===== src/rtl/seq_magnitude_comparator.sv =====
`default_nettype none
// ============================================================================
// seq_magnitude_comparator: chunk-serial signed/unsigned magnitude compare,
// MSB chunk first, with start/busy/done handshake and registered flags.
// Revision: 1.0
// ============================================================================
module seq_magnitude_comparator #(
  parameter int WIDTH      = 16,
  parameter int CHUNK      = 4,
  parameter bit EARLY_EXIT = 1'b1
) (
  input  logic             clk,
  input  logic             rst_n,
  input  logic             start,
  input  logic             signed_mode,
  input  logic [WIDTH-1:0] a,
  input  logic [WIDTH-1:0] b,
  output logic             busy,
  output logic             done,
  output logic             result_vld,
  output logic             GREATER,
  output logic             EQUAL,
  output logic             LESS
);

  localparam int NCHUNK    = WIDTH / CHUNK;
  localparam int IDXW      = (NCHUNK > 1) ? $clog2(NCHUNK) : 1;
  localparam int TOP_SHIFT = WIDTH - CHUNK;

  localparam logic [IDXW-1:0]  LAST_IDX  = IDXW'(NCHUNK - 1);
  localparam logic [WIDTH-1:0] SIGN_MASK = WIDTH'(1) << (WIDTH - 1);

  localparam logic [0:0] IDLE = 1'b0;
  localparam logic [0:0] RUN  = 1'b1;

  logic [0:0]       state;
  logic [WIDTH-1:0] a_q;
  logic [WIDTH-1:0] b_q;
  logic [IDXW-1:0]  idx;
  logic             decided;
  logic             dec_gt;

  logic [CHUNK-1:0] chunk_a;
  logic [CHUNK-1:0] chunk_b;
  logic             chunk_gt;
  logic             chunk_lt;
  logic             chunk_diff;
  logic             is_last;
  logic             finish;
  logic             fin_gt;
  logic             fin_lt;

  // Chunk idx counts from the MSB end; shifting right brings it to the bottom.
  assign chunk_a    = CHUNK'(a_q >> (TOP_SHIFT - CHUNK * int'(idx)));
  assign chunk_b    = CHUNK'(b_q >> (TOP_SHIFT - CHUNK * int'(idx)));
  assign chunk_gt   = (chunk_a > chunk_b);
  assign chunk_lt   = (chunk_a < chunk_b);
  assign chunk_diff = chunk_gt | chunk_lt;
  assign is_last    = (idx == LAST_IDX);

  always_comb begin
    finish = 1'b0;
    fin_gt = 1'b0;
    fin_lt = 1'b0;
    if (state == RUN) begin
      if (EARLY_EXIT && chunk_diff) begin
        finish = 1'b1;
        fin_gt = chunk_gt;
        fin_lt = chunk_lt;
      end else if (is_last) begin
        finish = 1'b1;
        // An earlier recorded decision outranks whatever the last chunk says.
        if (decided) begin
          fin_gt = dec_gt;
          fin_lt = ~dec_gt;
        end else begin
          fin_gt = chunk_gt;
          fin_lt = chunk_lt;
        end
      end
    end
  end

  always_ff @(posedge clk or negedge rst_n) begin
    if (!rst_n) begin
      state      <= IDLE;
      a_q        <= '0;
      b_q        <= '0;
      idx        <= '0;
      decided    <= 1'b0;
      dec_gt     <= 1'b0;
      busy       <= 1'b0;
      done       <= 1'b0;
      result_vld <= 1'b0;
      GREATER    <= 1'b0;
      EQUAL      <= 1'b0;
      LESS       <= 1'b0;
    end else begin
      done <= 1'b0;
      case (state)
        IDLE: begin
          if (start) begin
            // Flipping the sign bit maps two's-complement order onto unsigned order.
            a_q     <= signed_mode ? (a ^ SIGN_MASK) : a;
            b_q     <= signed_mode ? (b ^ SIGN_MASK) : b;
            idx     <= '0;
            decided <= 1'b0;
            dec_gt  <= 1'b0;
            busy    <= 1'b1;
            state   <= RUN;
          end
        end
        RUN: begin
          if (finish) begin
            state      <= IDLE;
            busy       <= 1'b0;
            done       <= 1'b1;
            result_vld <= 1'b1;
            GREATER    <= fin_gt;
            LESS       <= fin_lt;
            EQUAL      <= ~(fin_gt | fin_lt);
          end else begin
            idx <= idx + 1'b1;
            if (!decided && chunk_diff) begin
              decided <= 1'b1;
              dec_gt  <= chunk_gt;
            end
          end
        end
        default: state <= IDLE;
      endcase
    end
  end

endmodule
`default_nettype wire

===== config.mk =====
export PLATFORM = ihp-sg13g2
export DESIGN_NAME = seq_magnitude_comparator
export DESIGN_NICKNAME = d
export VERILOG_FILES = /design/src/rtl/seq_magnitude_comparator.sv
export SDC_FILE = /design/constraint.sdc
export NUM_CORES = 1
export LEC_CHECK = 0
export ABC_AREA = 0
export CAP_MARGIN = 20
export CORE_AREA = 20 20 116 119
export CTS_BUF_LIST = sg13g2_buf_8
export CTS_CLUSTER_SIZE = 5
export DETAILED_ROUTE_END_ITERATION = 12
export DIE_AREA = 0 0 136 139
export DONT_BUFFER_PORTS = 1
export GPL_TIMING_DRIVEN = 1
export RECOVER_POWER = 25
export SLEW_MARGIN = 25
export SYNTH_ARGS = -nofsm -noshare
export SYNTH_HDL_FRONTEND = slang
export SYNTH_SLANG_ARGS = --single-unit

===== constraint.sdc =====
create_clock -name clk -period 3.9 [get_ports clk]
set_input_delay 0.39 -clock clk [delete_from_list [all_inputs] [get_ports clk]]
set_output_delay 0.39 -clock clk [all_outputs]
set_load 0.02 [all_outputs]

# Word-level counts from Yosys, hierarchy flattened
# Cells that the tools add are included.
dict set report totals {
  ff_bits 43
  in_bits 36
  output_inout_bits 6
  elab_cells 68
}
dict set report classes {
  add_sub_neg 2
  magnitude_cmp 2
  n_eq_ne 5
  shifts 2
  mux 31
  bitwise 7
  n_reduce_logical 7
}
# op n
set ops {}
lappend ops {{right shift 16 x 32 -> 4 bit} 2}
lappend ops {{2-to-1 mux 16 bit} 2}
lappend ops {{2-to-1 mux 1 bit} 22}
lappend ops {{case mux 1 bit (2 select lines)} 4}
lappend ops {{AND reduction 2 bit} 4}
lappend ops {{NOT 1 bit} 5}
lappend ops {{subtractor 4 x 4 -> 5 bit (first input constant)} 1}
lappend ops {{greater-than comparator 4 bit} 1}
lappend ops {{less-than comparator 4 bit} 1}
lappend ops {{2-to-1 mux 2 bit} 2}
lappend ops {{inequality test 2 x 1 -> 1 bit (second input constant)} 2}
lappend ops {{inequality test 2 bit (second input constant)} 2}
lappend ops {{case mux 2 bit (2 select lines)} 1}
lappend ops {{AND reduction 3 bit} 1}
lappend ops {{adder 2 x 1 -> 2 bit (second input constant)} 1}
lappend ops {{== test 2 bit (second input constant)} 1}
lappend ops {{OR 1 bit} 2}
lappend ops {{logical AND 1 bit} 1}
lappend ops {{zero test 1 bit} 1}

# Logic depth before layout (Yosys ltp)
# Gate-level depths: netlist of run 1.
dict set report logic_depth {
  depth_word 9
  mapped_depth 7
  depth_no_buf 6
}

# Worst setup path after synthesis of run 1
# Ideal clock, no wire load.
dict set report synth_path {
  path_kind {reg-to-reg}
  startpoint {register idx[0]}
  endpoint {register busy}
  setup_ps 117
  arrival_ps 1185
  setup_slack_ps 2598
  stages_incl_launch_ff 7
  path_cell_list {dfrbpq_1 -> buf_16 -> mux4_1 -> xnor2_1 -> nand4_1 -> o21ai_1 -> a21o_1}
}
dict set report synth_via {
  elab_chain_len 8
  elab_cells_between_ends 12
}
# element line
set synth_lines {}
lappend synth_lines {{from (decl)} 39} ;# logic [IDXW-1:0] idx;
lappend synth_lines {{from (signal assigned)} 123} ;# idx <= idx + 1'b1;
lappend synth_lines {{subtractor 4 x 4 -> 5 bit} {54, 55}}
lappend synth_lines {{right shift 16 x 32 -> 4 bit, on equally long branches} {54, 55}}
lappend synth_lines {{greater-than comparator 4 bit or less-than comparator 4 bit (tied branches)} {56, 57}}
lappend synth_lines {{OR 1 bit} 58} ;# assign chunk_diff = chunk_gt | chunk_lt;
lappend synth_lines {{2-to-1 mux 1 bit (*)} 66} ;# if (EARLY_EXIT && chunk_diff) begin
lappend synth_lines {{2-to-1 mux 1 bit (*)} 65} ;# if (state == RUN) begin
lappend synth_lines {{inequality test 2 x 1 -> 1 bit (no source line) (*)} -}
lappend synth_lines {{AND reduction 2 bit (no source line) (*)} -}
lappend synth_lines {{to (signal assigned)} 92} ;# busy <= 1'b0;
lappend synth_lines {{to (signal assigned)} 109} ;# busy <= 1'b1;
lappend synth_lines {{to (signal assigned)} 116} ;# busy <= 1'b0;
lappend synth_lines {{to (decl)} 18} ;# output logic busy,
# Mark *: on every way between the ends. The rest lies on a longest branch, timed or not.
# A chain may end at the register's enable or synchronous reset.

# Final worst setup path of run 1
# Same ends and word-level chain as after synthesis.

==> results of run 1 <==
[metal layers]
layer,GRT usage (%),share of wire (%),vias to the layer above
Metal5,0,0,-
Metal4,0,1.1,0
Metal3,6.90,44,17
Metal2,10.6,55,505
Metal1,-,-,575
[stage by stage]
step | setup slack, ns | instances | util, % | hold slack, ns
2_1_floorplan | 2.60 | 140 | - | 0.267
4_1_cts | 2.15 | 156 | 41.8 | 0.295
6_report | 2.15 | 156 | 41.8 | 0.292
3_5_place_dp | 2.17 | 142 | 39.1 | 0.286
3_3_place_gp | 2.25 | 142 | 39.1 | 0.283
5_1_grt | 2.02 | 156 | 41.8 | 0.312
[flip-flops by register name, summed over array words and instances, names as in the netlist]
register    flops
state           1
done            1
dec_gt          1
LESS            1
idx             2
busy            1
a_q            16
b_q            16
decided         1
EQUAL           1
GREATER         1
result_vld      1
[logic make-up after synthesis]
| group | count (synthesis) | share of synthesized area (%) |
|---|---|---|
| AOI/OAI and AO/OA | 14 | 4.23 |
| xor gates and xnor gates | 6 | 2.45 |
| buffers and inverters | 13 | 3.47 |
| DFF | 43 | 59.2 |
| muxes | 38 | 23.9 |
| and+or+nand+nor | 26 | 6.78 |
[power breakdown]
part	internal [uW]	total (uW)	switching, uW
logic	153	257	104
registers	791	857	65.5
clock network	173	283	109
[cell type report]
cell class	count	area share, %
Clock buffer	9	5.63
Clock inverter	5	0.722
Inverter	7	1.06
Multi-Input combinational cell	84	35.2
Sequential cell	43	55.8
Timing Repair Buffer	8	1.54
[worst min path at each step]
stage                            start                  to
finish              dec_gt$_DFFE_PN0P_  dec_gt$_DFFE_PN0P_
global route        dec_gt$_DFFE_PN0P_  dec_gt$_DFFE_PN0P_
CTS                 dec_gt$_DFFE_PN0P_  dec_gt$_DFFE_PN0P_
detailed placement  dec_gt$_DFFE_PN0P_  dec_gt$_DFFE_PN0P_
global placement    dec_gt$_DFFE_PN0P_  dec_gt$_DFFE_PN0P_
floorplan           dec_gt$_DFFE_PN0P_  dec_gt$_DFFE_PN0P_
[cell usage in the layout, fill, tap and decap left out]
master	n
a21o_1	1
a21oi_1	2
a221oi_1	3
a22oi_1	2
and2_1	2
and4_1	1
buf_1	8
buf_8	9
dfrbpq_1	43
inv_1	11
inv_2	1
mux2_1	30
mux4_1	8
nand2_1	6
nand2b_1	3
nand3b_1	1
nand4_1	2
nor2_1	2
nor2b_1	6
nor3_1	2
o21ai_1	6
or4_2	1
xnor2_1	6
[critical path: cells and delay by family, from the launching register on]
family | cells | cell delay (ns)
flip-flops | 1 | 0.27
AND/OR/NAND/NOR | 1 | 0.19
AO/OA/AOI/OAI | 2 | 0.41
multiplexers | 1 | 0.34
XOR/XNOR | 1 | 0.12
buffers and inverters | 1 | 0.30
==> results_dict.tcl, run 1 <==
set metrics [dict create \
    crit_path_max_incr_delay_ns 0.34 \
    power_density_nw_per_um2 370 \
    start_kind "flip-flop" \
    die_area_um2 18900 \
    worstPathArrival_ns 1.80 \
    rows 25 \
    synthesis.nets 176 \
    path_max_fanout 8 \
    clk_latency_ns 0.17 \
    cts_sinks 43 \
    netlist_area_um2 3560 \
    wirelength_mm 5.56 \
    nets 189 \
    ff_latch_area_um2 2110 \
    drive_above_1_share_pct 7.05 \
    clockRootBuffer "buf_8" \
    power_uw 1400 \
    crit_end "busy$_DFFE_PN0P_" \
    cts.htree.levels 3 \
    clk_pin_slew_ns 0.03 \
    crit_chain "buf_1 > mux4_1 > xnor2_1 > nand4_1 > o21ai_1 > a21o_1" \
    syn_inst 140 \
    route.detailed.drc 0 \
    tightest_slew_ns 0.299 \
    taps 0 \
    critPathRequiredTime_ns 3.95 \
    route.metal3.wl_mm 2.42 \
    core-area_um2 9030 \
    rsz0062_at_grt "false" \
    post_drt_wl_per_cell_um 35.6 \
    synth_area_leaders "dfrbpq_1 (59%), mux2_1 (15%), mux4_1 (8.6%)" \
    die_h_um 139 \
    slew_viol_final 0 \
    grt_overflow 0 \
    synth_warnings 1 \
    drt_pass1_iterations 4 \
    cts_tree "done" \
    crit_slowest_cell "mux4_1" \
    peakVddDrop_v 0.00527 \
    io_buffers 0 \
    die_w_um 136 \
    setup_viol 0 \
    critical_path_class "flip-flop to flip-flop" \
    r2r-start "idx[0]$_DFFE_PN0P_" \
    outcome "finished, final reports clean" \
    yosys-top-cells-count "dfrbpq_1 (43), mux2_1 (30), mux4_1 (8)" \
    diodes 0 \
    min_path_type "flip-flop to flip-flop" \
    synthFlopType "dfrbpq_1" \
    grt_pass1_wl_mm 8.53 \
    tns_ns 0 \
    hold_path_depth 1 \
    vias_per_cell 7.03 \
    dpl.hpwl_mm 4.23 \
    multi_input_area_um2 1330 \
    syn_to_final_growth_pct 6.02 \
    cts.path.max_buffers 2 \
    ctsResizeCount 0 \
    synth_top_area_share_pct 59.2 \
    gp_congestion 0.524 \
    period_minus_slack_ns 1.75 \
    cp-end-kind "flip-flop" \
    drv_fanout 0 \
    ys_types 24 \
    grt_pass1_vias 1234 \
    grt_max_degree 44 \
    clock-skew-final_ns 0.00126 \
    ys_seq_elements 43 \
    antenna_found_initial 0 \
    r2r_setup_slack_ns 2.15 \
    hold_viol 0 \
    design_area_um2 3770 \
    start_util_pct 39.4 \
    dr_total_vias 1097 \
    fmaxAchievable_ghz 0.572 \
    min_period_over_period_pct 44.8 \
    dpl-instance-area_um2 3530 \
    grt_usage_pct 4.28 \
    yosysMostFrequentCell "dfrbpq_1" \
    cts_setup_buffers 0 \
    io_pins 42 \
    relSlewSlack_pct 88.1 \
    wl_metal2_mm 3.07 \
    critPathLaunch "idx[0]$_DFFE_PN0P_" \
    reg2reg_depth 6 \
    fill_cells 531 \
    worst_r2r_endpoint "busy$_DFFE_PN0P_" \
    maxCapViolCount 0 \
    ctsHoldBuffers 0 \
    synth_top_area_cell "dfrbpq_1" \
    wl_metal4_um 62 \
    postSynthAreaPerCell_um2 25.4 \
    ant_nets 0 \
    power.leakage_uw 0.350 \
    yosysSeqAreaShare_pct 59.2 \
    cts_made_buffers 9 \
    drt_iter0_drc 49 \
]
Power figures use the tool's default switching activity.
==> run 2, diff against run 1 <==
clock period = 1.51 ns   (was 3.9 ns; I/O delays follow)
==> run 2 against run 1 <==
Total power rose to 2.6 times the previous value. Maximum frequency up 27%. Critical path type unchanged. Count of clock-buffer cells in the layout unchanged. Flip-flop and latch count unchanged. Utilization up 0.62 points. Clock power rose to 2.6 times the previous value. Sequential power rose to 2.6 times the previous value. Final cell count up 2.6%. Clock skew up 0.0037 ns. Via count up 0.55%.
==> results_dict.tcl, run 2 (synthesis results as in run 1) <==
set metrics [dict create \
    io_pins 42 \
    tns_ns 0 \
    tightest_slew_ns 0.288 \
    grt_pass1_wl_mm 8.47 \
    routed.top_layer "Metal4" \
    clk_pin_slew_ns 0.03 \
    setup_viol 0 \
    io_buffers 0 \
    die_w_um 136 \
    nets 193 \
    core-area_um2 9030 \
    syn_to_final_growth_pct 7.60 \
    clock-skew-final_ns 0.00499 \
    clk_latency_ns 0.17 \
    maxCapViolCount 0 \
    final_util_pct 42.4 \
    dr_total_vias 1103 \
    drt_iter0_drc 72 \
    grt_max_degree 44 \
    drive_above_1_share_pct 9.38 \
    grt_usage_pct 4.35 \
    relSlewSlack_pct 88.5 \
    worstPathArrival_ns 1.40 \
    diodes 0 \
    min_path_type "input port to async pin" \
    hold_ws_ns 0.0823 \
    wl_metal4_um 50 \
    final_cells 160 \
    wl_metal2_mm 3.15 \
    drt_pass1_iterations 4 \
    cts_sinks 43 \
    gp_congestion 0.524 \
    final_cell_mix "dfrbpq_1 (43), mux2_1 (30), inv_1 (11)" \
    dp_cells 145 \
    power_density_nw_per_um2 947 \
    slew_viol_final 0 \
    min_period_over_period_pct 91.5 \
    critPathRequiredTime_ns 1.53 \
    die_h_um 139 \
    post_drt_wl_per_cell_um 35.2 \
    clockRootBuffer "buf_8" \
    dpl.hpwl_mm 4.38 \
    power.leakage_uw 0.349 \
    ant_nets 0 \
    antenna_found_initial 0 \
    period_minus_slack_ns 1.38 \
    cp-end-kind "flip-flop" \
    taps 0 \
    reg_top3 "a_q: 16 flops, b_q: 16 flops, idx: 2 flops" \
    start_util_pct 39.4 \
    route.metal3.wl_mm 2.44 \
    path_max_fanout 4 \
    wirelength_mm 5.64 \
    grt_pass1_vias 1215 \
    route.detailed.drc 0 \
    cts_tree "done" \
    fmaxAchievable_ghz 0.724 \
    hold_viol 0 \
    multi_input_area_um2 1330 \
    critical_path_class "flip-flop to flip-flop" \
    ff_latch_area_um2 2110 \
    peakVddDrop_v 0.00428 \
    grt_overflow 0 \
    cts.htree.levels 3 \
    die_area_um2 18900 \
    rows 25 \
    outcome "finished, final reports clean" \
    vias_per_cell 6.89 \
    cts.path.max_buffers 2 \
    drv_fanout 0 \
    cts_made_buffers 9 \
    fill_cells 526 \
    final_common_cell "dfrbpq_1" \
    start_kind "flip-flop" \
]
## run 2: cell types whose count changed in the layout (fill, tap and decap cells not counted), sizes merged
cell / change
buf: +4
## run 2: area by class of cell
class	count	share of cell area (%)
clock buffers	9	5.55
clock inverters	5	0.711
inverters	7	1.04
multi-input cells	84	34.7
flip-flops and latches	43	55.0
repair buffers	12	2.94
## run 2: worst paths after layout
kind                                    start  slack, ns  cells past startpoint            endpoint
max                        idx[0]$_DFFE_PN0P_       0.13                      6  idx[0]$_DFFE_PN0P_
min                                     rst_n       0.08                      0  b_q[8]$_DFFE_PN0P_
max reg2reg                idx[0]$_DFFE_PN0P_       0.13                      6  idx[0]$_DFFE_PN0P_
min reg2reg                dec_gt$_DFFE_PN0P_       0.29                      1  dec_gt$_DFFE_PN0P_
max in group asynchronous               rst_n       1.40                      0  b_q[7]$_DFFE_PN0P_
min in group clk                        start       0.09                      2     state$_DFF_PN0_
## run 2: worst max-delay path, cell delays in order (launching register included)
cell      delay (ns)
dfrbpq_1        0.20
buf_1           0.13
mux4_1          0.27
xnor2_1         0.11
and4_2          0.24
nand2_1         0.11
a221oi_1        0.19
## run 2: timing repair
action	in CTS	in global routing
endpoints found under the setup margin	0	4
hold buffers	0	0
setup buffers	0	1
resized for setup	0	1
## run 2: per-stage QoR
| stage | instance area (um^2) | total power (uW) | worst slack, ns |
|---|---|---|---|
| 2_1_floorplan | 3560 | 2750 | 0.208 |
| 3_3_place_gp | 3580 | 2880 | 0.159 |
| 3_5_place_dp | 3580 | 2910 | 0.0696 |
| 4_1_cts | 3820 | 3650 | 0.0784 |
| 5_1_grt | 3830 | 3790 | -0.000618 |
| 6_report | 3830 | 3630 | 0.129 |
## run 2: per-layer routing
layer | global-route usage, % | vias up
Metal2 | 10.4 | 507
Metal1 | - | 585
Metal5 | 0 | -
Metal3 | 7.30 | 11
Metal4 | 0 | 0
## run 2: report_power, final
part           internal [uW]  switching [uW]  total [uW]
combinational            411             276         687
clock                    447             281         729
sequential              2040             167        2210
total                   2900             725        3630
==> run 3, diff against run 2 <==
CORE_AREA = 20 20 101 104   (was 20 20 116 119)
DIE_AREA = 0 0 121 124   (was 0 0 136 139)
PLACE_DENSITY = 0.77   (was default)
==> run 3 against run 2 <==
Worst hold slack lost 0.0014 ns. Design area is the same. Clock skew shrank 0.0018 ns. First-iteration DRC count shrank 47%. Flip-flop and latch count is the same. Register-to-register slack is essentially flat. Global-route usage grew 1.0 points. Combinational power shrank 0.6%. Critical path type unchanged.
==> results_dict.tcl, run 3 (synthesis results as in run 1) <==
set metrics [dict create \
    route.detailed.drc 0 \
    cts_made_buffers 9 \
    die_area_um2 15000 \
    drive_above_1_share_pct 8.81 \
    cp-end-kind "flip-flop" \
    nets 192 \
    final_cell_mix "dfrbpq_1 (43), mux2_1 (30), inv_1 (11), buf_8 (11)" \
    power_density_nw_per_um2 948 \
    die_h_um 124 \
    vias_per_cell 6.89 \
    min_period_over_period_pct 92.3 \
    multi_input_area_um2 1330 \
    grt_overflow 0 \
    critPathRequiredTime_ns 1.55 \
    critical_path_class "flip-flop to flip-flop" \
    p_sw_share_pct 20.1 \
    rsz0062_at_grt "false" \
    fmaxAchievable_ghz 0.718 \
    wirelength_mm 5.40 \
    dr_total_vias 1096 \
    drt_pass1_iterations 4 \
    maxCapViolCount 0 \
    clock-skew-final_ns 0.00315 \
    r2r-start "idx[0]$_DFFE_PN0P_" \
    syn_to_final_growth_pct 7.60 \
    wl_metal4_um 83 \
    worst_r2r_endpoint "EQUAL$_DFFE_PN0P_" \
    grt_usage_pct 5.37 \
    final_common_cell "dfrbpq_1" \
    dpl.hpwl_mm 4.24 \
    grt_pass1_wl_mm 8.50 \
    worstPathArrival_ns 1.44 \
    rows 21 \
    cts.path.max_buffers 2 \
    clk_latency_ns 0.17 \
    combPwrFrac_pct 18.8 \
    drt_iter0_drc 38 \
    design_area_um2 3830 \
    path_max_fanout 4 \
    cts_sinks 43 \
    clockRootBuffer "buf_8" \
    slew_viol_final 0 \
    antenna_found_initial 0 \
    pwr-share-seq_pct 61.2 \
    io_pins 42 \
    peakVddDrop_v 0.00513 \
    r2r_setup_slack_ns 0.12 \
    power_uw 3630 \
    hold_viol 0 \
    diodes 0 \
    min_path_type "input port to async pin" \
    wl_metal2_mm 2.93 \
    outcome "finished, final reports clean" \
    cts_tree "done" \
    power.leakage_uw 0.190 \
    internal-power_uw 2900 \
    period_minus_slack_ns 1.39 \
    taps 0 \
    setup_viol 0 \
    tns_ns 0 \
    grt_max_degree 44 \
    io_buffers 0 \
    dpl-instance-area_um2 3580 \
    clk_pin_slew_ns 0.03 \
    reg_top3 "a_q: 16 flops, b_q: 16 flops, idx: 2 flops" \
    start_util_pct 55.6 \
    grt_pass1_vias 1235 \
    core-area_um2 6400 \
    die_w_um 121 \
    final_util_pct 59.8 \
    post_drt_wl_per_cell_um 33.9 \
    cts.htree.levels 3 \
    tightest_slew_ns 0.213 \
    start_kind "flip-flop" \
    p_switching_uw 730 \
    ff_latch_area_um2 2110 \
    gp_congestion 0.515 \
    clock_power_share_pct 20.0 \
    route.metal3.wl_mm 2.38 \
    drv_fanout 0 \
    ant_nets 0 \
    fill_cells 295 \
    relSlewSlack_pct 91.5 \
    reg2reg_depth 8 \
]
-- run 3: power by group through the flow --
stage                     Clock, uW  Combinational (uW)  Sequential (uW)
after floorplan                   0                 583             2170
after global placement            0                 646             2230
after detailed placement          0                 670             2240
after CTS                       740                 674             2230
after global routing            788                 747             2260
final                           727                 683             2220
-- run 3: how the worst max path moves through the flow --
stage | start | depth (start not counted) | to | slack [ns]
final | idx[0]$_DFFE_PN0P_ | 8 | EQUAL$_DFFE_PN0P_ | 0.12
after global routing | idx[0]$_DFFE_PN0P_ | 8 | EQUAL$_DFFE_PN0P_ | 0.009
after CTS | idx[0]$_DFFE_PN0P_ | 6 | busy$_DFFE_PN0P_ | 0.09
after detailed placement | idx[0]$_DFFE_PN0P_ | 6 | busy$_DFFE_PN0P_ | 0.09
after global placement | idx[0]$_DFFE_PN0P_ | 6 | busy$_DFFE_PN0P_ | 0.16
after floorplan | idx[0]$_DFFE_PN0P_ | 6 | busy$_DFFE_PN0P_ | 0.21
-- run 3: layout make-up --
class / instances / share of cell area (%)
Timing Repair Buffer: 11 / 2.99
Sequential cell: 43 / 55.0
Clock buffer: 9 / 5.55
Multi-Input combinational cell: 84 / 34.7
Inverter: 7 / 1.04
Clock inverter: 5 / 0.711
-- run 3: what timing repair did --
item,in CTS,in global routing
hold buffers,0,0
setup buffers,0,1
resized for setup,0,0
endpoints found under the setup margin,0,3
-- run 3: per-layer routing --
layer	track usage [%]	up-vias	part of all wire, %
Metal5	0	-	0
Metal4	0.185	0	1.5
Metal3	8.51	12	44
Metal2	13.3	493	54
Metal1	-	591	-
-- run 3: through the flow --
step | worst slack, ns | instances | hold slack [ns]
floorplan | 0.208 | 140 | 0.248
global placement | 0.165 | 144 | 0.272
detailed placement | 0.0912 | 144 | 0.269
CTS | 0.0902 | 158 | 0.0867
global route | 0.00900 | 159 | 0.0883
finish | 0.117 | 159 | 0.0809
-- run 3: worst max-delay path: stages (launching register included) --
cell and delay (ns):
dfrbpq_1 0.20, buf_1 0.13, mux4_1 0.29, xnor2_1 0.11, nand4_1 0.18, o21ai_1 0.13
buf_2 0.12, inv_2 0.03, o21ai_1 0.07
